This design was run with modified .lib files in place of the original ASAP7 PDK's. Gate delays, capacitances and power were changed (see the excerpt below), so these are not the results of the original ASAP7. The PDK's .lef, .gds and wire RC files are unchanged.

**src/rtl/thermo_decode_arbiter_pkg.sv**
```systemverilog
// -----------------------------------------------------------------------------
// thermo_decode_arbiter_pkg
//   Shared definitions for the thermometer decode arbiter:
//     - FSM state encoding (IDLE / SCAN / DONE)
//     - default geometry: K (code width), W (thermometer width),
//       N (requesters), IDW (requester-ID width)
// -----------------------------------------------------------------------------
package thermo_decode_arbiter_pkg;

    localparam int DEF_K   = 3;
    localparam int DEF_W   = 7;
    localparam int DEF_N   = 4;
    localparam int DEF_IDW = 2;

    typedef enum logic [1:0] {
        ST_IDLE = 2'd0,
        ST_SCAN = 2'd1,
        ST_DONE = 2'd2
    } state_t;

endpackage : thermo_decode_arbiter_pkg

```
**src/rtl/thermo_rr_arbiter.sv**
```systemverilog
// -----------------------------------------------------------------------------
// thermo_rr_arbiter
//   Combinational round-robin arbiter. The search starts at requester `ptr`
//   and wraps upward modulo N; the first asserted request wins.
//
//   Ports:
//     req_valid [N]   per-requester request
//     ptr       [IDW] requester with highest priority this cycle
//     grant     [N]   one-hot grant, all zero when nobody requests
//     grant_id  [IDW] index of the granted requester (0 when no grant)
// -----------------------------------------------------------------------------
module thermo_rr_arbiter
    import thermo_decode_arbiter_pkg::*;
#(
    parameter int N   = DEF_N,
    parameter int IDW = DEF_IDW
) (
    input  logic [N-1:0]   req_valid,
    input  logic [IDW-1:0] ptr,
    output logic [N-1:0]   grant,
    output logic [IDW-1:0] grant_id
);

    logic           found;
    logic [IDW-1:0] cand;

    always_comb begin
        // NOTE: every variable written here gets a default first, so no path
        // through the loop can leave one unassigned and infer a latch.
        grant    = '0;
        grant_id = '0;
        found    = 1'b0;
        cand     = '0;
        for (int i = 0; i < N; i++) begin
            cand = IDW'((int'(ptr) + i) % N);
            if (!found && req_valid[cand]) begin
                found       = 1'b1;
                grant[cand] = 1'b1;
                grant_id    = cand;
            end
        end
    end

endmodule : thermo_rr_arbiter

```
**src/rtl/thermo_decode_arbiter.sv**
```systemverilog
// -----------------------------------------------------------------------------
// thermo_decode_arbiter
//   One shared, iterative thermometer-to-binary decoder serving N requesters.
//   A round-robin arbiter grants one requester, its W-bit word is captured,
//   and the word is scanned MSB-down one bit per clock. The result is the
//   position of the highest set bit plus one (0..W), tagged with the
//   requester ID and a bubble-error flag.
//
//   Ports:
//     clk, rst_n            clock, asynchronous active-low reset
//     req_valid [N]         per-requester word valid
//     req_data  [N*W]       requester i word at [i*W +: W]
//     req_ready [N]         one-hot grant; a handshake is valid&&ready
//     out_valid             result valid (held until out_ready)
//     out_ready             downstream accept
//     out_code  [K]         decoded count
//     out_id    [IDW]       requester index of the result
//     out_err               word was not a legal thermometer code
// -----------------------------------------------------------------------------
module thermo_decode_arbiter
    import thermo_decode_arbiter_pkg::*;
#(
    parameter int K   = DEF_K,
    parameter int W   = DEF_W,
    parameter int N   = DEF_N,
    parameter int IDW = DEF_IDW
) (
    input  logic           clk,
    input  logic           rst_n,
    input  logic [N-1:0]   req_valid,
    input  logic [N*W-1:0] req_data,
    output logic [N-1:0]   req_ready,
    output logic           out_valid,
    input  logic           out_ready,
    output logic [K-1:0]   out_code,
    output logic [IDW-1:0] out_id,
    output logic           out_err
);

    state_t         state;
    state_t         state_nxt;
    logic [IDW-1:0] ptr;
    logic [IDW-1:0] id;
    logic [K-1:0]   idx;
    logic [W-1:0]   data;

    logic [N-1:0]   grant;
    logic [IDW-1:0] grant_id;
    logic [W-1:0]   grant_word;

    logic [W:0]     pow2;
    logic [W-1:0]   legal_mask;
    logic           top_hit;
    logic           scan_stop;

    thermo_rr_arbiter #(
        .N   (N),
        .IDW (IDW)
    ) u_arb (
        .req_valid (req_valid),
        .ptr       (ptr),
        .grant     (grant),
        .grant_id  (grant_id)
    );

    // Grant is only visible in IDLE and never while reset is asserted, so a
    // requester cannot see a handshake that the FSM will not honour.
    assign req_ready  = (state == ST_IDLE && rst_n) ? grant : '0;
    assign grant_word = req_data[grant_id*W +: W];
    assign out_valid  = (state == ST_DONE);

    // pow2 = 2^idx. Bit idx-1 of the word is tested via pow2[W:1], which is
    // all zero when idx==0 and so never reads below bit 0. The legal
    // thermometer word for a given idx is 2^idx - 1.
    always_comb begin
        pow2       = '0;
        pow2[idx]  = 1'b1;
        legal_mask = W'(pow2 - (W+1)'(1));
        top_hit    = |(data & pow2[W:1]);
        scan_stop  = (idx == '0) || top_hit;
    end

    always_comb begin
        state_nxt = state;
        unique case (state)
            ST_IDLE: if (|req_valid) state_nxt = ST_SCAN;
            ST_SCAN: if (scan_stop)  state_nxt = ST_DONE;
            ST_DONE: if (out_ready)  state_nxt = ST_IDLE;
            default:                 state_nxt = ST_IDLE;
        endcase
    end

    // NOTE: sequential state uses non-blocking assignments so every register
    // samples the pre-edge values regardless of statement order.
    always_ff @(posedge clk or negedge rst_n) begin
        if (!rst_n) begin
            state    <= ST_IDLE;
            ptr      <= '0;
            id       <= '0;
            idx      <= '0;
            data     <= '0;
            out_code <= '0;
            out_id   <= '0;
            out_err  <= '0;
        end else begin
            state <= state_nxt;
            unique case (state)
                ST_IDLE: begin
                    if (|req_valid) begin
                        data <= grant_word;
                        id   <= grant_id;
                        idx  <= K'(W);
                    end
                end
                ST_SCAN: begin
                    if (scan_stop) begin
                        out_code <= idx;
                        out_id   <= id;
                        out_err  <= (data != legal_mask);
                    end else begin
                        idx <= idx - 1'b1;
                    end
                end
                ST_DONE: begin
                    // Rotation advances only when a result is consumed.
                    if (out_ready) begin
                        ptr <= (id == IDW'(N-1)) ? '0 : id + 1'b1;
                    end
                end
                default: ;
            endcase
        end
    end

endmodule : thermo_decode_arbiter

```
**config.mk**
```make
export PLATFORM = asap7
export DESIGN_NAME = thermo_decode_arbiter
export DESIGN_NICKNAME = d
export VERILOG_FILES = /design/src/rtl/thermo_decode_arbiter_pkg.sv /design/src/rtl/thermo_rr_arbiter.sv /design/src/rtl/thermo_decode_arbiter.sv
export SDC_FILE = /design/constraint.sdc
export NUM_CORES = 1
export LEC_CHECK = 0
export BUFFER_PORTS_ARGS = -buffer_cell BUFx3_ASAP7_75t_R
export CAP_MARGIN = 5
export CORE_ASPECT_RATIO = 1.1
export CORE_MARGIN = 0.75
export CORE_UTILIZATION = 60
export CORNER = TC
export CTS_BUF_LIST = BUFx8_ASAP7_75t_R
export DETAILED_ROUTE_END_ITERATION = 8
export PLACE_DENSITY = 0.91
export SLEW_MARGIN = 15
export SYNTH_ARGS = -nofsm -noshare
export SYNTH_HDL_FRONTEND = slang
export SYNTH_SLANG_ARGS = --single-unit
export TC_NLDM_LIB_FILES = /design/modified/asap7sc7p5t_AO_RVT_TT_nldm_211120.lib /design/modified/asap7sc7p5t_INVBUF_RVT_TT_nldm_220122.lib /design/modified/asap7sc7p5t_OA_RVT_TT_nldm_211120.lib /design/modified/asap7sc7p5t_SIMPLE_RVT_TT_nldm_211120.lib /design/modified/asap7sc7p5t_SEQ_RVT_TT_nldm_220123.lib
```
**constraint.sdc**
```tcl
# times in ps, capacitances in fF
create_clock -name clk -period 740 [get_ports clk]
set_input_delay 111 -clock clk [delete_from_list [all_inputs] [get_ports clk]]
set_output_delay 111 -clock clk [all_outputs]
set_load 3 [all_outputs]
```
**asap7_excerpts/config.mk**
```make
# Excerpt of asap7/config.mk
# The design's config.mk overrides what is set with ?=.
export DONT_USE_CELLS          = *x1p*_ASAP7* *xp*_ASAP7*
export DONT_USE_CELLS          += SDF* ICG*
export MIN_ROUTING_LAYER       ?= M2
export MIN_CLK_ROUTING_LAYER   ?= M4
export MAX_ROUTING_LAYER       ?= M7
```
**asap7_excerpts/tech.lef**
```lef
# Excerpt of asap7/lef/asap7_tech_1x_201209.lef
LAYER M1
  TYPE ROUTING ;
  DIRECTION VERTICAL ;
  PITCH 0.036 ;
  WIDTH 0.018 ;
END M1
LAYER M2
  TYPE ROUTING ;
  DIRECTION HORIZONTAL ;
  WIDTH 0.018 ;
  PITCH 0.045 0.036 ;
END M2
LAYER M3
  TYPE ROUTING ;
  DIRECTION VERTICAL ;
  PITCH 0.036 ;
  WIDTH 0.018 ;
END M3
LAYER M4
  TYPE ROUTING ;
  DIRECTION HORIZONTAL ;
  PITCH 0.048 ;
  WIDTH 0.024 ;
END M4
LAYER M5
  TYPE ROUTING ;
  DIRECTION VERTICAL ;
  PITCH 0.048 ;
  WIDTH 0.024 ;
END M5
LAYER M6
  TYPE ROUTING ;
  DIRECTION HORIZONTAL ;
  PITCH 0.064 ;
  WIDTH 0.032 ;
END M6
LAYER M7
  TYPE ROUTING ;
  DIRECTION VERTICAL ;
  PITCH 0.064 ;
  WIDTH 0.032 ;
  TYPE ROUTING ;
  DIRECTION VERTICAL ;
END M7
# Excerpt of asap7/lef/asap7sc7p5t_28_R_1x_220121a.lef
SITE asap7sc7p5t
  CLASS CORE ;
  SIZE 0.054 BY 0.270 ;
END asap7sc7p5t
```
**asap7_excerpts/setRC.tcl**
```tcl
# Excerpt of asap7/setRC.tcl
# Resistance in kohm and capacitance in fF, per um of wire. Final timing uses extracted values instead.
set_layer_rc -layer M2 -resistance 4.62311E-02 -capacitance 1.84542E-01
set_layer_rc -layer M3 -resistance 3.63251E-02 -capacitance 1.53955E-01
set_layer_rc -layer M4 -resistance 2.03083E-02 -capacitance 1.89434E-01
set_layer_rc -layer M5 -resistance 1.93005E-02 -capacitance 1.71593E-01
set_layer_rc -layer M6 -resistance 1.18619E-02 -capacitance 1.76146E-01
set_layer_rc -layer M7 -resistance 1.25311E-02 -capacitance 1.47030E-01
set_wire_rc -signal -resistance 3.23151E-02 -capacitance 1.73323E-01
set_wire_rc -clock -resistance 5.13971E-02 -capacitance 1.44549E-01
```
**asap7_excerpts/modified/cells.lib**
```liberty
/* Modified .lib (not the original ASAP7 values) */
/* Excerpt of the modified library that the flow read. It holds, for a selection of cell families,
   the type with the most instances after synthesis of the first run. Some cells of the worst setup
   path after synthesis of the first run are included. Some of that path's arcs have their delay
   table, with only the index points near the path's slews and loads. Of an arc's conditions, only
   those that set its delay on the path are kept. Further tables are examples, with their first few
   index points only. All files have the units and conditions of the first. Other cells, attributes
   and tables are omitted. */
/* /design/modified/asap7sc7p5t_AO_RVT_TT_nldm_211120.lib (modified) */
library (asap7sc7p5t_AO_RVT_TT_nldm_211120) {
  delay_model : table_lookup;
  capacitive_load_unit (1,ff);
  leakage_power_unit : "1pW";
  time_unit : "1ps";
  voltage_unit : "1V";
  nom_voltage : 0.7;
  lu_table_template (delay_template_7x7_x1) {
    variable_1 : input_net_transition;
    variable_2 : total_output_net_capacitance;
  }
  power_lut_template (power_template_7x7_x1) {
    variable_1 : input_transition_time;
    variable_2 : total_output_net_capacitance;
  }
  cell (AO21x1_ASAP7_75t_R) {
    area : 0.08748;
    leakage_power () {
      value : 220.826;
    }
    pin (Y) {
      direction : output;
      function : "(A1 * A2) + (B)";
      max_capacitance : 46.08;
      internal_power () {
        related_pin : "B";
        when : "(!A1 * !A2)";
        rise_power (power_template_7x7_x1) {
          index_1 ("5, 10, 20");
          index_2 ("0.72, 1.44");
          values ( \
            "0.139479, 0.145074", \
            "0.133739, 0.139017", \
            "0.128114, 0.132562" \
          );
        }
      }
    }
    pin (A1) {
      direction : input;
      capacitance : 0.594947;
    }
    pin (A2) {
      direction : input;
      capacitance : 0.609921;
    }
    pin (B) {
      direction : input;
      capacitance : 0.610689;
    }
  }
  cell (AOI22x1_ASAP7_75t_R) {
    area : 0.1458;
    pin (Y) {
      direction : output;
      function : "(!A1 * !B1) + (!A1 * !B2) + (!A2 * !B1) + (!A2 * !B2)";
      max_capacitance : 46.08;
      timing () {
        related_pin : "B1";
        timing_sense : negative_unate;
        timing_type : combinational;
        when : "(!A1 * A2 * B2)";
        cell_rise (delay_template_7x7_x1) {
          index_1 ("10, 20");
          index_2 ("1.44, 2.88, 5.76");
          values ( \
            "23.6979, 31.6269, 47.399", \
            "27.528, 35.453, 51.2769" \
          );
        }
      }
    }
    pin (A1) {
      direction : input;
      capacitance : 1.14624;
    }
    pin (A2) {
      direction : input;
      capacitance : 1.28985;
    }
    pin (B1) {
      direction : input;
      capacitance : 1.04588;
    }
    pin (B2) {
      direction : input;
      capacitance : 1.19984;
    }
  }
}
/* /design/modified/asap7sc7p5t_INVBUF_RVT_TT_nldm_220122.lib (modified) */
library (asap7sc7p5t_INVBUF_RVT_TT_nldm_211120) {
  lu_table_template (delay_template_7x7_x1) {
    variable_1 : input_net_transition;
    variable_2 : total_output_net_capacitance;
  }
  cell (BUFx3_ASAP7_75t_R) {
    area : 0.08748;
    leakage_power () {
      value : 403.133;
    }
    pin (Y) {
      direction : output;
      function : "A";
      max_capacitance : 92.16;
    }
    pin (A) {
      direction : input;
      capacitance : 0.786987;
    }
  }
  cell (BUFx6f_ASAP7_75t_R) {
    area : 0.1458;
    pin (Y) {
      direction : output;
      function : "A";
      max_capacitance : 184.32;
      timing () {
        related_pin : "A";
        timing_sense : positive_unate;
        timing_type : combinational;
        cell_fall (delay_template_7x7_x1) {
          index_1 ("20, 40, 80");
          index_2 ("2.88, 5.76, 11.52");
          values ( \
            "25.2999, 27.9399, 32.4236", \
            "32.4557, 35.2267, 39.8662", \
            "42.3384, 45.3548, 50.1879" \
          );
        }
      }
    }
    pin (A) {
      direction : input;
      capacitance : 1.50359;
    }
  }
  cell (INVx1_ASAP7_75t_R) {
    area : 0.04374;
    leakage_power () {
      value : 79.2961;
    }
    pin (Y) {
      direction : output;
      function : "!A";
      max_capacitance : 46.08;
      timing () {
        related_pin : "A";
        timing_sense : negative_unate;
        timing_type : combinational;
        cell_rise (delay_template_7x7_x1) {
          index_1 ("5, 10");
          index_2 ("0.72, 1.44, 2.88");
          values ( \
            "6.69994, 9.54601, 15.1082", \
            "8.43838, 11.2674, 16.7935" \
          );
        }
      }
    }
    pin (A) {
      direction : input;
      capacitance : 0.830704;
    }
  }
}
/* /design/modified/asap7sc7p5t_OA_RVT_TT_nldm_211120.lib (modified) */
library (asap7sc7p5t_OA_RVT_TT_nldm_211120) {
  lu_table_template (delay_template_7x7_x1) {
    variable_1 : input_net_transition;
    variable_2 : total_output_net_capacitance;
  }
  cell (OA211x2_ASAP7_75t_R) {
    area : 0.11664;
    pin (Y) {
      direction : output;
      function : "(A1 * B * C) + (A2 * B * C)";
      max_capacitance : 92.16;
      timing () {
        related_pin : "B";
        timing_sense : positive_unate;
        timing_type : combinational;
        when : "(A1 * A2 * C)";
        cell_fall (delay_template_7x7_x1) {
          index_1 ("10, 20, 40");
          index_2 ("1.44, 2.88");
          values ( \
            "54.148, 60.0908", \
            "58.9996, 64.9137", \
            "70.1599, 75.9958" \
          );
        }
      }
    }
    pin (A1) {
      direction : input;
      capacitance : 0.429521;
    }
    pin (A2) {
      direction : input;
      capacitance : 0.454879;
    }
    pin (B) {
      direction : input;
      capacitance : 0.346555;
    }
    pin (C) {
      direction : input;
      capacitance : 0.35592;
    }
  }
  cell (OA21x2_ASAP7_75t_R) {
    area : 0.10206;
    leakage_power () {
      value : 387.652;
    }
    pin (Y) {
      direction : output;
      function : "(A1 * B) + (A2 * B)";
      max_capacitance : 92.16;
    }
    pin (A1) {
      direction : input;
      capacitance : 0.488122;
    }
    pin (A2) {
      direction : input;
      capacitance : 0.514704;
    }
    pin (B) {
      direction : input;
      capacitance : 0.503936;
    }
  }
}
/* /design/modified/asap7sc7p5t_SIMPLE_RVT_TT_nldm_211120.lib (modified) */
library (asap7sc7p5t_SIMPLE_RVT_TT_nldm_211120) {
  lu_table_template (delay_template_7x7_x1) {
    variable_1 : input_net_transition;
    variable_2 : total_output_net_capacitance;
  }
  power_lut_template (power_template_7x7_x1) {
    variable_1 : input_transition_time;
    variable_2 : total_output_net_capacitance;
  }
  cell (AND2x2_ASAP7_75t_R) {
    area : 0.08748;
    leakage_power () {
      value : 298.074;
    }
    pin (Y) {
      direction : output;
      function : "(A * B)";
      max_capacitance : 92.16;
      timing () {
        related_pin : "A";
        timing_sense : positive_unate;
        timing_type : combinational;
        cell_fall (delay_template_7x7_x1) {
          index_1 ("40, 80, 160");
          index_2 ("1.44, 2.88");
          values ( \
            "27.8924, 30.6777", \
            "36.5484, 39.5392", \
            "48.7413, 52.0516" \
          );
        }
      }
      internal_power () {
        related_pin : "B";
        rise_power (power_template_7x7_x1) {
          index_1 ("5, 10");
          index_2 ("1.44, 2.88");
          values ( \
            "0.304669, 0.318462", \
            "0.298784, 0.312426" \
          );
        }
      }
    }
    pin (A) {
      direction : input;
      capacitance : 0.579991;
    }
    pin (B) {
      direction : input;
      capacitance : 0.631586;
    }
  }
  cell (NAND2x1_ASAP7_75t_R) {
    area : 0.08748;
    leakage_power () {
      value : 213.491;
    }
    pin (Y) {
      direction : output;
      function : "(!A) + (!B)";
      max_capacitance : 46.08;
    }
    pin (A) {
      direction : input;
      capacitance : 1.01989;
    }
    pin (B) {
      direction : input;
      capacitance : 1.02004;
    }
  }
  cell (NAND2x2_ASAP7_75t_R) {
    area : 0.1458;
    pin (Y) {
      direction : output;
      function : "(!A) + (!B)";
      max_capacitance : 92.16;
      timing () {
        related_pin : "B";
        timing_sense : negative_unate;
        timing_type : combinational;
        cell_fall (delay_template_7x7_x1) {
          index_1 ("40, 80, 160, 320");
          index_2 ("2.88, 5.76, 11.52");
          values ( \
            "17.5783, 24.0381, 33.9155", \
            "22.2101, 31.0347, 44.6226", \
            "27.6931, 39.8666, 58.3243", \
            "32.9911, 49.4303, 74.8174" \
          );
        }
      }
    }
    pin (A) {
      direction : input;
      capacitance : 1.97971;
    }
    pin (B) {
      direction : input;
      capacitance : 2.10071;
    }
  }
  cell (NOR2x1_ASAP7_75t_R) {
    area : 0.08748;
    leakage_power () {
      value : 134.583;
    }
    pin (Y) {
      direction : output;
      function : "(!A * !B)";
      max_capacitance : 46.08;
      timing () {
        related_pin : "A";
        timing_sense : negative_unate;
        timing_type : combinational;
        cell_rise (delay_template_7x7_x1) {
          index_1 ("5, 10");
          index_2 ("0.72, 1.44, 2.88");
          values ( \
            "12.4398, 16.2004, 23.6087", \
            "14.4552, 18.2454, 25.6922" \
          );
        }
      }
    }
    pin (A) {
      direction : input;
      capacitance : 1.05143;
    }
    pin (B) {
      direction : input;
      capacitance : 1.06804;
    }
  }
  cell (OR3x1_ASAP7_75t_R) {
    area : 0.08748;
    leakage_power () {
      value : 196.585;
    }
    pin (Y) {
      direction : output;
      function : "(A) + (B) + (C)";
      max_capacitance : 46.08;
      timing () {
        related_pin : "A";
        timing_sense : positive_unate;
        timing_type : combinational;
        cell_rise (delay_template_7x7_x1) {
          index_1 ("5, 10");
          index_2 ("0.72, 1.44");
          values ( \
            "19.9571, 24.5475", \
            "22.4706, 27.0524" \
          );
        }
      }
    }
    pin (A) {
      direction : input;
      capacitance : 0.745301;
    }
    pin (B) {
      direction : input;
      capacitance : 0.696858;
    }
    pin (C) {
      direction : input;
      capacitance : 0.697218;
    }
  }
  cell (TIEHIx1_ASAP7_75t_R) {
    area : 0.04374;
    leakage_power () {
      value : 1.42924;
    }
    pin (H) {
      direction : output;
      function : "1";
    }
  }
  cell (XNOR2x2_ASAP7_75t_R) {
    area : 0.16038;
    leakage_power () {
      value : 570.054;
    }
    pin (Y) {
      direction : output;
      function : "(A * B) + (!A * !B)";
      max_capacitance : 92.16;
      timing () {
        related_pin : "A";
        timing_sense : positive_unate;
        timing_type : combinational;
        when : "B";
        cell_rise (delay_template_7x7_x1) {
          index_1 ("5, 10");
          index_2 ("1.44, 2.88");
          values ( \
            "24.3551, 28.4654", \
            "25.6392, 29.7489" \
          );
        }
      }
    }
    pin (A) {
      direction : input;
      capacitance : 0.855936;
    }
    pin (B) {
      direction : input;
      capacitance : 0.827506;
    }
  }
}
/* /design/modified/asap7sc7p5t_SEQ_RVT_TT_nldm_220123.lib (modified) */
library (asap7sc7p5t_SEQ_RVT_TT_nldm_220123) {
  lu_table_template (delay_template_7x7) {
    variable_1 : input_net_transition;
    variable_2 : total_output_net_capacitance;
  }
  power_lut_template (passive_power_template_7x1) {
    variable_1 : input_transition_time;
  }
  cell (DFFASRHQNx1_ASAP7_75t_R) {
    area : 0.37908;
    leakage_power () {
      value : 424.176;
    }
    pin (QN) {
      direction : output;
      function : "IQN";
      max_capacitance : 46.08;
      timing () {
        related_pin : "CLK";
        timing_sense : non_unate;
        timing_type : rising_edge;
        cell_fall (delay_template_7x7) {
          index_1 ("5, 10");
          index_2 ("2.88, 5.76");
          values ( \
            "104.857, 125.807", \
            "107.555, 128.504" \
          );
        }
      }
    }
    pin (CLK) {
      direction : input;
      capacitance : 0.569366;
      internal_power () {
        when : "(!D * !RESETN * !SETN * !QN)";
        rise_power (passive_power_template_7x1) {
          index_1 ("5, 10, 20");
          values ( \
            "0.344448, 0.340699, 0.334404" \
          );
        }
      }
    }
    pin (D) {
      direction : input;
      capacitance : 0.690865;
    }
    pin (RESETN) {
      direction : input;
      capacitance : 0.909942;
    }
    pin (SETN) {
      direction : input;
      capacitance : 1.32772;
    }
    ff (IQN,IQNN) {
      clear : "!SETN";
      clocked_on : "CLK";
      next_state : "!D";
      preset : "!RESETN";
    }
  }
}
```
(results with the modified .lib)
# ---- Cells and area after synthesis of the first run, for the excerpt's cell types
# lib_cell count total_area_um2
set synth_cell_usage {}
lappend synth_cell_usage {DFFASRHQNx1 22 8.340}
lappend synth_cell_usage {INVx1 20 0.875}
lappend synth_cell_usage {AND2x2 16 1.400}
lappend synth_cell_usage {AO21x1 15 1.312}
lappend synth_cell_usage {OA21x2 12 1.225}
lappend synth_cell_usage {OA211x2 11 1.283}
lappend synth_cell_usage {NAND2x1 11 0.962}
lappend synth_cell_usage {BUFx3 9 0.787}
lappend synth_cell_usage {OR3x1 7 0.612}
lappend synth_cell_usage {NOR2x1 3 0.262}
lappend synth_cell_usage {BUFx6f 2 0.292}
lappend synth_cell_usage {XNOR2x2 1 0.160}
lappend synth_cell_usage {AOI22x1 1 0.146}
lappend synth_cell_usage {NAND2x2 1 0.146}
lappend synth_cell_usage {TIEHIx1 1 0.044}
lappend synth_cell_usage {{types not in the excerpt (17)} 61 6.765}
lappend synth_cell_usage {{all cells} 193 24.611}

# ---- Cell delays on the worst setup path before layout of the first run
# Ideal clock, no wire load.
dict set report synth_launch {
  path_kind {register to register}
  launch_clock_arrival_ps 0.0
}
# lib_cell pins edge_in_out input_slew_ps load_fF arc_delay_ps
set synth_path_arcs {}
lappend synth_path_arcs {DFFASRHQNx1 CLK->QN rise->fall 0.0 5.71 122.8}
lappend synth_path_arcs {AND2x2 A->Y fall->fall 87.6 1.45 37.7}
lappend synth_path_arcs {AO21x1 B->Y fall->fall 11.3 1.04 33.5}
lappend synth_path_arcs {AOI22x1 B1->Y fall->rise 17.6 4.84 45.3}
lappend synth_path_arcs {NAND2x2 B->Y rise->fall 85.2 3.84 25.6}
lappend synth_path_arcs {BUFx6f A->Y fall->fall 31.6 5.67 32.1}
lappend synth_path_arcs {AO221x1 A2->Y fall->fall 14.1 0.34 41.9}
lappend synth_path_arcs {OA211x2 B->Y fall->fall 14.0 0.79 53.4}
lappend synth_path_arcs {BUFx3 A->Y fall->fall 19.6 0.69 24.7}
dict set report synth_capture {
  arrival_ps 416.9
  t_required_ps 727.2
  setup_slack_ps 310.3
}

(results with the modified .lib)
==> impl_metrics.sql, run 1 <==
INSERT INTO impl_metrics (metric_group, metric, value, unit) VALUES
('final_layout', 'fin_nets', '284', ''),
('clock_network', 'insertion_delay_to_the_later_sink_of_the_worst_skew_pair', '57', 'ps'),
('yosys', 'synth-main-ff-cell', 'DFFASRHQNx1', ''),
('worst_setup_path', 'timing.critical_path.fanout_max', '11', ''),
('final_layout', 'mostFrequentLayoutCell', 'BUFx3', ''),
('floorplan', 'start_util', '62.8', '%'),
('drt', 'ant_nets', '0', ''),
('final_layout', 'post-route-util', '77.0', '%'),
('place', 'placed_cells_incl_taps', '292', ''),
('pwr', 'power_density', '9770', 'nW/um^2'),
('clock_network', 'clock_tree.htree_level_count', '1', ''),
('yosys', 'library_cells_used_by_synthesis', '32', ''),
('clock_network', 'clock_tree.root_cell', 'BUFx8', ''),
('clock_network', 'cts-buffers-inserted', '3', ''),
('floorplan', 'core_region_area', '39.2', 'um^2'),
('yosys', 'synth_area', '24.6', 'um^2'),
('floorplan', 'rows', '24', ''),
('drt', 'detail_route.drc_violations', '0', ''),
('clock_network', 'cts_tree', 'built', ''),
('final_layout', 'final_instance_area', '30.2', 'um^2'),
('pwr', 'power_leakage', '42.8', 'nW'),
('final_layout', 'fraction_of_layout_cells_with_a_size_suffix_above_1', '41.1', '%'),
('timing', 'fin_skew', '3.00', 'ps'),
('yosys', 'ys_async_sr_fraction', '100', '%'),
('final_layout', 'syn_to_final_growth', '22.7', '%'),
('clock_network', 'numClockSinks', '22', ''),
('yosys', 'synth_area_leader_cell', 'DFFASRHQNx1', ''),
('hold_path', 'hp-class', 'in2async', ''),
('global_routing', 'grt_overflow', '0', ''),
('final_layout', 'fill_cell_instance_count_of_the_final_layout', '215', ''),
('drt', 'initial_drc_count', '83', ''),
('run_status', 'status', 'completed', ''),
('floorplan', 'fp.dieH', '8.22', 'um'),
('worst_setup_path', 'reg2reg_setup_slack', '227', 'ps'),
('worst_setup_path', 'worst-endpoint-arrival', '542', 'ps'),
('place', 'numPortBuffers', '45', ''),
('drt', 'via_total_after_detailed_routing', '2009', ''),
('global_routing', 'track_usage', '9.41', '%'),
('pwr', 'clkPwrFrac', '12.0', '%'),
('pwr', 'net_switching_share_of_the_total_power', '34.0', '%'),
('timing', 'timing_max_transition_violations_final', '0', ''),
('yosys', 'ys_seq_elements', '22', ''),
('drt', 'route.layer.m2.wl', '161', 'um'),
('drt', 'post_detailed_route_via_to_cell_ratio', '6.79', ''),
('yosys', 'mean_area_per_synthesized_cell', '0.128', 'um^2'),
('place', 'dpl.hpwl', '357', 'um'),
('global_routing', 'grt_pass1_wl', '778', 'um'),
('floorplan', 'io_pins', '46', ''),
('drt', 'routed_wire_length_per_instance', '1.53', 'um'),
('global_routing', 'grt_start_max_net_pins', '24', ''),
('final_layout', 'final_cells', '296', ''),
('pwr', 'power.ir.vdd_worst', '2.32', 'mV'),
('drt', 'route.m4.wl', '40', 'um'),
('floorplan', 'die_w', '7.61', 'um'),
('floorplan', 'dieArea', '62.5', 'um^2'),
('pwr', 'switching_power', '0.000100', 'W'),
('place', 'placed_cell_area', '29.5', 'um^2'),
('pwr', 'p_int', '0.000195', 'W'),
('place', 'place_congestion', '0.533', ''),
('worst_setup_path', 'critical_path.endpoint_type', 'register', ''),
('worst_setup_path', 'worst_setup_path_start_kind', 'register', ''),
('drt', 'wl_m3', '233', 'um'),
('timing', 'max_freq', '1950', 'MHz'),
('yosys', 'post-synth-top-area-fraction', '33.9', '%'),
('timing', 'finalHoldViolations', '0', ''),
('pwr', 'share_comb_of_total_power', '55.4', '%'),
('clock_network', 'cts_post_setup_buffers_inserted', '0', ''),
('worst_setup_path', 'critPathRequiredTime', '769', 'ps'),
('timing', 'rel_slew_slack', '46.7', '%'),
('clock_network', 'hold_buffers', '0', ''),
('clock_network', 'postCtsResizedCells', '0', '');
## worst paths after layout
| kind | startpoint | to | depth (start not counted) |
|---|---|---|---|
| min in group clk | out_ready | state[1] | 3 |
| max in group asynchronous | rst_n | out_code[1] | 1 |
| hold reg to reg | out_err | out_err | 1 |
| setup reg to reg | idx[0] | out_code[1] | 5 |
| setup / recovery | idx[0] | out_code[1] | 5 |
| hold / removal | rst_n | data[3] | 1 |
## critical path: stages (launching register included)
cell and delay, ps:
DFFASRHQNx1 158, INVx1 54, OA211x2 85, OR3x1 58
AOI21x1 70, OA21x2 59
## metrics by stage
stage,worst slack (ps),total power [W]
finish,227,0.000295
global route,207,0.000304
CTS,230,0.000294
detailed placement,225,0.000260
global placement,232,0.000258
floorplan,310,0.000258
## cells by family (layout without fill, tap and decap cells)
group	count (synthesis)	in the layout	share of synthesized area (%)
simple gates	64	64	24.2
xor+xnor	2	2	1.30
flops	22	22	33.9
other cells	1	22	0.178
buf+inv	40	74	10.3
compound gates	64	64	30.1
## power by group through the flow
stage / sequential [W] / combinational [W] / clock (W)
floorplan: 0.0000915 / 0.000167 / 0
global route: 0.0000971 / 0.000170 / 0.0000365
finish: 0.0000961 / 0.000163 / 0.0000355
global placement: 0.0000968 / 0.000162 / 0
CTS: 0.0000958 / 0.000163 / 0.0000354
detailed placement: 0.0000970 / 0.000163 / 0
## per-layer routing
| layer | GRT usage [%] | part of all wire [%] | vias to the layer above |
|---|---|---|---|
| M1 | - | - | 775 |
| M2 | 20.2 | 36 | 1069 |
| M3 | 19.8 | 51 | 140 |
| M4 | 1.94 | 8.8 | 25 |
| M5 | 3.75 | 3.8 | 0 |
| M6 | 0 | 0 | 0 |
| M7 | 0 | 0 | - |
## flip-flops by register name, summed over array words and instances, names as in the netlist
name,count
id,2
out_err,1
idx,3
out_code,3
state,2
ptr,2
data,7
out_id,2
## synth_stat cells (all sizes together), types with 2 or more instances
| cell type | instances |
|---|---|
| AOI21 | 4 |
| OA211 | 11 |
| AO21 | 15 |
| NOR2 | 3 |
| OAI21 | 3 |
| INV | 25 |
| AND2 | 16 |
| DFFASRHQN | 22 |
| AND4 | 6 |
| OR2 | 4 |
| NAND2 | 12 |
| OR3 | 8 |
| OR4 | 2 |
| OA21 | 12 |
| AND3 | 10 |
| BUF | 15 |
| AND5 | 2 |
| AO221 | 12 |
| AO22 | 4 |
## area by class of cell
type                    instances  area, um^2  share of cell area, %
flip-flops and latches         22        8.34                   27.6
multi-input cells             130        13.7                   45.3
tie cells                      22       0.962                   3.19
clock buffers                   4       0.700                   2.32
well taps                      48        1.40                   4.64
repair buffers                 45        3.94                   13.0
inverters                      25        1.17                   3.86
Power figures use the tool's default switching activity.
==> run 2: changes to the inputs <==
ABC_AREA = 1   (was not set)
CORE_UTILIZATION = 53   (was 60)
PLACE_DENSITY = 0.83   (was 0.91)
clock period = 420 ps   (was 740 ps; I/O delays follow)
(results with the modified .lib)
==> run 2 against run 1 <==
Effect of this change:
- wire length up 40%
- worst hold slack worse by 29 ps
- combinational power rose to 5.8 times the previous value
- die area up 45%
- critical path depth up 6
- sequential power up 77%
- worst setup slack worse by 320 ps
- the run now ends with setup timing unresolved
- clock skew up 0.37 ps
==> impl_metrics.sql, run 2 <==
INSERT INTO impl_metrics (metric_group, metric, value, unit) VALUES
('clock_network', 'clock_tree.htree_level_count', '1', ''),
('floorplan', 'fp.dieH', '9.93', 'um'),
('place', 'place_congestion', '0.559', ''),
('timing', 'setup_repair_after_global_routing_missed_its_margin', 'yes', ''),
('worst_setup_path', 'reg2reg_setup_slack', '-62', 'ps'),
('drt', 'via_total_after_detailed_routing', '2568', ''),
('clock_network', 'cts-buffers-inserted', '3', ''),
('run_status', 'status', 'finished, violations left', ''),
('yosys', 'mean_area_per_synthesized_cell', '0.124', 'um^2'),
('global_routing', 'global_route.usage.m2', '18.8', '%'),
('hold_path', 'hp-class', 'in2async', ''),
('drt', 'ant_nets', '0', ''),
('final_layout', 'final_instance_area', '46.1', 'um^2'),
('drt', 'drt_first_pass_iters', '3', ''),
('yosys', 'synth_commonest_cells', 'INVx1, NAND3x1, NAND2x1, AND2x2', ''),
('global_routing', 'grt_start_max_net_pins', '24', ''),
('final_layout', 'fill_cell_instance_count_of_the_final_layout', '283', ''),
('place', 'numPortBuffers', '45', ''),
('timing', 'final_critical_path_setup_slack', '-90.1', 'ps'),
('job', 'max_cap_viol_count', '0', ''),
('yosys', 'synth.yosys.seq_area_share', '24.4', '%'),
('timing', 'fin_skew', '3.37', 'ps'),
('drt', 'drt-total-wl', '633', 'um'),
('yosys', 'ys_async_sr_fraction', '100', '%'),
('clock_network', 'clock_tree.buffer_depth', '2', ''),
('pwr', 'power_leakage', '73.6', 'nW'),
('drt', 'detail_route.drc_violations', '0', ''),
('floorplan', 'start_util', '55.5', '%'),
('yosys', 'post_synthesis_compound_gate_area_fraction', '9.34', '%'),
('worst_setup_path', 'critical_path_max_stage_delay', '102', 'ps'),
('final_layout', 'register_with_the_most_flip_flops', 'data', ''),
('yosys', 'library_cells_used_by_synthesis', '29', ''),
('floorplan', 'core_region_area', '61.7', 'um^2'),
('timing', 'post-route-min-period', '510', 'ps'),
('floorplan', 'rows', '30', ''),
('yosys', 'ys_top_cells_by_area', 'DFFASRHQNx1, NAND3x1, NAND2x2', ''),
('timing', 'max_freq', '1960', 'MHz'),
('yosys', 'synth_area', '34.2', 'um^2'),
('global_routing', 'grt_overflow', '0', ''),
('yosys', 'synth_comb_area_leader', 'simple AND/OR/NAND/NOR gates', ''),
('global_routing', 'first_global_vias', '2532', ''),
('drt', 'post_detailed_route_via_to_cell_ratio', '5.78', ''),
('global_routing', 'grt_pass1_wl', '1080', 'um'),
('yosys', 'synth_fa_ha_area_share', '0', '%'),
('final_layout', 'syn_to_final_growth', '34.9', '%'),
('pwr', 'power.ir.vdd_worst', '7.39', 'mV'),
('floorplan', 'die_w', '9.16', 'um'),
('timing', 'finalHoldViolations', '0', ''),
('worst_setup_path', 'worst-r2r-cell-count', '16', ''),
('yosys', 'synth.most_common_cell', 'INVx1', ''),
('worst_setup_path', 'critical_path.endpoint_type', 'output pin', ''),
('timing', 'worstMarginPinSlew', '96.2', 'ps'),
('worst_setup_path', 'path_cells', 'BUFx6f -> BUFx6f -> NAND2x2 -> NAND3x2 -> AND2x4 -> NAND2x2 -> INVx2 -> AO21x1 -> AO21x1 -> OA21x2 -> BUFx3', ''),
('final_layout', 'largest_reg_flops', '7', ''),
('worst_setup_path', 'worst_setup_path_start_kind', 'register', ''),
('worst_setup_path', 'critPathRequiredTime', '357', 'ps'),
('worst_setup_path', 'cpMaxStageDelayCell', 'DFFASRHQNx1', ''),
('yosys', 'synth-simple-area-share', '52.6', '%'),
('clock_network', 'cts.clk_slew.worst_paths', '21', 'ps'),
('place', 'dpl.hpwl', '500', 'um'),
('yosys', 'number_of_warning_messages_in_the_yosys_log', '1', ''),
('timing', 'setup_viol_count_final', '13', ''),
('yosys', 'synth_cells', '276', ''),
('final_layout', 'fraction_of_layout_cells_with_a_size_suffix_above_1', '44.3', '%'),
('final_layout', 'final_cells', '444', ''),
('yosys', 'synth-main-ff-cell', 'DFFASRHQNx1', ''),
('floorplan', 'dieArea', '90.9', 'um^2'),
('drt', 'initial_drc_count', '40', ''),
('yosys', 'post-synth-top-area-fraction', '24.4', '%'),
('yosys', 'yosys.area_share.xor_xnor', '3.28', '%'),
('pwr', 'power_density', '25500', 'nW/um^2'),
('worst_setup_path', 'timing.critical_path.fanout_max', '8', ''),
('global_routing', 'grt_use_m4', '2.03', '%'),
('final_layout', 'fin_nets', '420', ''),
('global_routing', 'use_m3', '19.8', '%'),
('worst_setup_path', 'rr_endpoint', 'data[6]', ''),
('timing', 'timing_max_transition_violations_final', '0', ''),
('clock_network', 'cts_tree', 'built', ''),
('final_layout', 'mostFrequentLayoutCell', 'BUFx3', ''),
('floorplan', 'io_pins', '46', ''),
('yosys', 'ys_seq_elements', '22', ''),
('drt', 'routed_wire_length_per_instance', '1.43', 'um'),
('final_layout', 'num_antenna_cells', '0', ''),
('worst_setup_path', 'worst-endpoint-arrival', '447', 'ps'),
('global_routing', 'track_usage', '8.89', '%'),
('final_layout', 'commonest_non_fill_non_tap_cells_in_the_layout', 'BUFx3, INVx1, NAND3x1', ''),
('clock_network', 'insertion_delay_to_the_later_sink_of_the_worst_skew_pair', '57', 'ps'),
('yosys', 'synth_area_leader_cell', 'DFFASRHQNx1', ''),
('timing', 'rel_slew_slack', '70.0', '%'),
('worst_setup_path', 'criticalPathCategory', 'reg2out', ''),
('clock_network', 'clock_tree.root_cell', 'BUFx8', ''),
('timing', 'layout_worst_path_cycle_share', '121', '%'),
('place', 'placed_cells_incl_taps', '427', ''),
('global_routing', 'global_route.peak_usage_layer', 'M3', ''),
('place', 'placed_cell_area', '43.3', 'um^2'),
('worst_setup_path', 'crit-reg2reg-launch', 'ptr[0]', ''),
('final_layout', 'biggestRegsByFlops', 'data: 7 flops, idx: 3 flops, out_code: 3 flops', ''),
('timing', 'hold_slack_final', '17.2', 'ps'),
('clock_network', 'numClockSinks', '22', ''),
('run_status', 'failed_checks', 'setup timing', '');
run 2: changes by cell type after synthesis, sizes merged, moves of 3 or more:
cell and change:
NAND2 +43, BUF -7, AND4 -3, OA21 -9
OA211 -11, AND2 +11, NAND3 +42, AO22 -4
XOR2 +3, AO221 -11, INV +33, OR2 -4
run 2: cell families (layout without fill, tap and decap cells):
logic type / after synthesis / after routing
and+or+nand+nor: 149 / 149
buffers and inverters: 66 / 153
AOI/OAI and AO/OA: 31 / 31
DFF: 22 / 22
xor gates and xnor gates: 7 / 7
other: 1 / 22
run 2: per-stage QoR:
stage | setup WS (ps) | total power, W | setup TNS, ps | utilization, %
2_1_floorplan | -57.9 | 0.000881 | -530 | -
3_3_place_gp | -25.0 | 0.00103 | -202 | 70.3
3_5_place_dp | -32.5 | 0.00103 | -275 | 70.3
4_1_cts | -86.4 | 0.00115 | -622 | 74.0
5_1_grt | -102 | 0.00121 | -931 | 74.8
6_report | -90.1 | 0.00118 | -761 | 74.8
run 2: worst max-delay path by stage:
stage / from / endpoint / slack [ps] / cells after the start
after floorplan: ptr[0] / data[5] / -58 / 13
after global placement: ptr[0] / data[5] / -25 / 14
after detailed placement: ptr[0] / data[6] / -33 / 14
after CTS: ptr[0] / req_ready[0] / -86 / 12
after global routing: ptr[0] / req_ready[0] / -102 / 11
final: ptr[0] / req_ready[0] / -90 / 11
run 2: routing by layer:
metal  vias up  wire, um
M7           -         0
M6           0         0
M5           0        17
M4          27        54
M3         139       338
M2        1343       223
M1        1059         -
run 2: final cells by class:
class | count | area (um^2) | area share (%)
Sequential cell | 22 | 8.34 | 18.1
Multi-Input combinational cell | 187 | 22.8 | 49.5
Tap cell | 60 | 1.75 | 3.79
Clock buffer | 4 | 0.700 | 1.52
Timing Repair Buffer | 91 | 8.88 | 19.2
Tie cell | 22 | 0.962 | 2.09
Inverter | 58 | 2.67 | 5.78
run 2: critical path: cells and delay by family (launching register included):
kind / cells / cell delay, ps
simple gates: 4 / 76
compound gates: 3 / 100
flops: 1 / 102
buf+inv: 4 / 108
run 2: power breakdown:
part	internal [W]	leakage (nW)	total [W]	switching (W)
Clock	0.0000394	1.88	0.0000620	0.0000226
Sequential	0.000145	5.86	0.000170	0.0000253
Combinational	0.000488	65.8	0.000945	0.000456
Total	0.000672	73.6	0.00118	0.000504
run 2: timing repair:
item | CTS | global route
pin swaps | 27 | 13
cloned | 0 | 0
setup buffers | 10 | 3
setup endpoints to repair | 12 | 13
gates resized for setup | 12 | 7
hold endpoints to repair | 15 | 0
hold buffers | 1 | 0
==> run 3: changes to the inputs <==
CORE_UTILIZATION = 52   (was 53)
CTS_BUF_LIST = BUFx16f_ASAP7_75t_R   (was BUFx8_ASAP7_75t_R)
PLACE_DENSITY = 0.82   (was 0.83)
clock period = 423 ps   (was 420 ps; I/O delays follow)
(results with the modified .lib)
==> run 3 against run 2 <==
Effect of this change:
- the flow still finishes with violations (setup timing)
- worst hold slack got worse by 5.0 ps
- register-to-register slack gained 11 ps
- wire length increased by 2.4%
- first-iteration DRC count up 25%
- clock skew down 1.4 ps
- via count shrank 2.5%
- clock-buffer cell count shrank 1
- non-clock buffer count shrank 5
- sequential cell count unchanged
- utilization down 3.0 points
- final area increased by 0.60%
- critical path depth unchanged
- highest routed layer unchanged
==> impl_metrics.sql, run 3 (synthesis results as in run 2) <==
INSERT INTO impl_metrics (metric_group, metric, value, unit) VALUES
('floorplan', 'fp.dieH', '10.0', 'um'),
('place', 'placed_cell_area', '43.1', 'um^2'),
('floorplan', 'dieArea', '92.4', 'um^2'),
('worst_setup_path', 'crit-reg2reg-launch', 'ptr[0]', ''),
('timing', 'worstMarginPinSlew', '95.0', 'ps'),
('worst_setup_path', 'timing.critical_path.fanout_max', '8', ''),
('global_routing', 'grt_pass1_wl', '1030', 'um'),
('final_layout', 'final_cells', '441', ''),
('global_routing', 'grt_overflow', '0', ''),
('final_layout', 'mostFrequentLayoutCell', 'BUFx3', ''),
('final_layout', 'fraction_of_layout_cells_with_a_size_suffix_above_1', '44.1', '%'),
('final_layout', 'largest_reg_flops', '7', ''),
('timing', 'setup_repair_after_global_routing_missed_its_margin', 'yes', ''),
('worst_setup_path', 'worst_setup_path_start_kind', 'register', ''),
('drt', 'via_total_after_detailed_routing', '2505', ''),
('timing', 'layout_worst_path_cycle_share', '116', '%'),
('clock_network', 'numClockSinks', '22', ''),
('clock_network', 'clock_tree.root_cell', 'BUFx16f', ''),
('final_layout', 'commonest_non_fill_non_tap_cells_in_the_layout', 'BUFx3, INVx1, NAND3x1', ''),
('timing', 'rel_slew_slack', '70.3', '%'),
('worst_setup_path', 'worst-r2r-cell-count', '16', ''),
('drt', 'ant_nets', '0', ''),
('clock_network', 'clock_tree.htree_level_count', '1', ''),
('worst_setup_path', 'worst-endpoint-arrival', '426', 'ps'),
('job', 'max_cap_viol_count', '0', ''),
('timing', 'post-route-min-period', '490', 'ps'),
('drt', 'drt_first_pass_iters', '3', ''),
('timing', 'setup_viol_count_final', '13', ''),
('final_layout', 'fin_nets', '415', ''),
('place', 'place_congestion', '0.589', ''),
('timing', 'finalHoldViolations', '0', ''),
('final_layout', 'register_with_the_most_flip_flops', 'data', ''),
('floorplan', 'io_pins', '46', ''),
('global_routing', 'grt_start_max_net_pins', '24', ''),
('clock_network', 'cts-buffers-inserted', '3', ''),
('floorplan', 'die_w', '9.23', 'um'),
('worst_setup_path', 'cp-startpoint', 'ptr[0]', ''),
('global_routing', 'first_global_vias', '2489', ''),
('clock_network', 'insertion_delay_to_the_later_sink_of_the_worst_skew_pair', '46', 'ps'),
('timing', 'max_freq', '2040', 'MHz'),
('place', 'dpl.hpwl', '491', 'um'),
('run_status', 'failed_checks', 'setup timing', ''),
('floorplan', 'core_region_area', '64.6', 'um^2'),
('clock_network', 'cts.clk_slew.worst_paths', '14', 'ps'),
('timing', 'fin_skew', '1.98', 'ps'),
('run_status', 'status', 'finished, violations left', ''),
('drt', 'initial_drc_count', '50', ''),
('final_layout', 'post-route-util', '71.8', '%'),
('timing', 'setup-tns-final', '-579', 'ps'),
('final_layout', 'biggestRegsByFlops', 'data: 7 flops, idx: 3 flops, out_code: 3 flops', ''),
('final_layout', 'syn_to_final_growth', '35.7', '%'),
('global_routing', 'track_usage', '8.43', '%'),
('clock_network', 'clock_tree.buffer_depth', '2', ''),
('clock_network', 'cts_tree', 'built', ''),
('worst_setup_path', 'critPathRequiredTime', '360', 'ps'),
('final_layout', 'final_instance_area', '46.4', 'um^2'),
('timing', 'final_critical_path_setup_slack', '-66.8', 'ps'),
('drt', 'post_detailed_route_via_to_cell_ratio', '5.68', ''),
('floorplan', 'start_util', '52.9', '%'),
('drt', 'routed_wire_length_per_instance', '1.47', 'um'),
('final_layout', 'num_antenna_cells', '0', ''),
('worst_setup_path', 'critical_path.endpoint_type', 'output pin', ''),
('floorplan', 'rows', '31', ''),
('place', 'placed_cells_incl_taps', '426', ''),
('place', 'numPortBuffers', '45', ''),
('hold_path', 'hp-class', 'in2async', ''),
('timing', 'timing_max_transition_violations_final', '0', ''),
('drt', 'detail_route.drc_violations', '0', ''),
('drt', 'drt-total-wl', '648', 'um'),
('worst_setup_path', 'criticalPathCategory', 'reg2out', '');
[run 3: cell count changes in the layout (fill, tap and decap cells not counted), sizes merged]
cell,change
BUF,-6
INV,+1
[run 3: final cells by class]
type | instances | area, um^2
clock buffer | 3 | 0.962
clock inverter | 1 | 0.0729
fill | 288 | 18.2
inverter | 58 | 2.67
multi-input combinational | 187 | 23.1
sequential | 22 | 8.34
tap | 62 | 1.81
tie | 22 | 0.962
timing repair buffer | 86 | 8.49
[run 3: worst paths after layout]
check | slack (ps) | endpoint
hold / removal | 12 | out_id[1]
setup reg to reg | -50 | data[6]
min in group clk | 48 | state[1]
hold reg to reg | 105 | out_err
max in group asynchronous | 382 | data[4]
setup / recovery | -67 | req_ready[2]
[run 3: repair_timing]
action,4_1_cts,5_1_grt
hold buffers,0,0
pin swaps,21,28
setup buffers,8,4
setup endpoints to repair,11,13
gates resized for setup,12,10
[run 3: critical path, cell delays in order, from the launching register on]
cell         delay [ps]
DFFASRHQNx1          96
BUFx6f               41
BUFx6f               28
NAND2x2              20
NAND3x2              15
AND2x4               23
NAND2x2              17
INVx2                12
AO21x1               31
AO21x1               32
OA21x2               36
BUFx3                26
[run 3: per-layer routing]
layer,routed length (um),up-vias,GRT usage (%)
M7,0,-,0
M6,0,0,0
M5,17,0,2.25
M4,52,22,1.10
M3,350,124,18.7
M2,228,1310,18.4
M1,-,1049,-
[run 3: per-stage QoR]
stage,setup WS [ps],hold slack [ps]
global route,-75.2,13.4
detailed placement,-29.3,65.6
global placement,-21.5,65.1
floorplan,-54.9,30.4
finish,-66.8,12.2
CTS,-65.1,11.9
Power of run 3 is left out: the tool's default activity adds up to more than one toggle a clock period on the data nets, which glitch-free logic cannot reach.
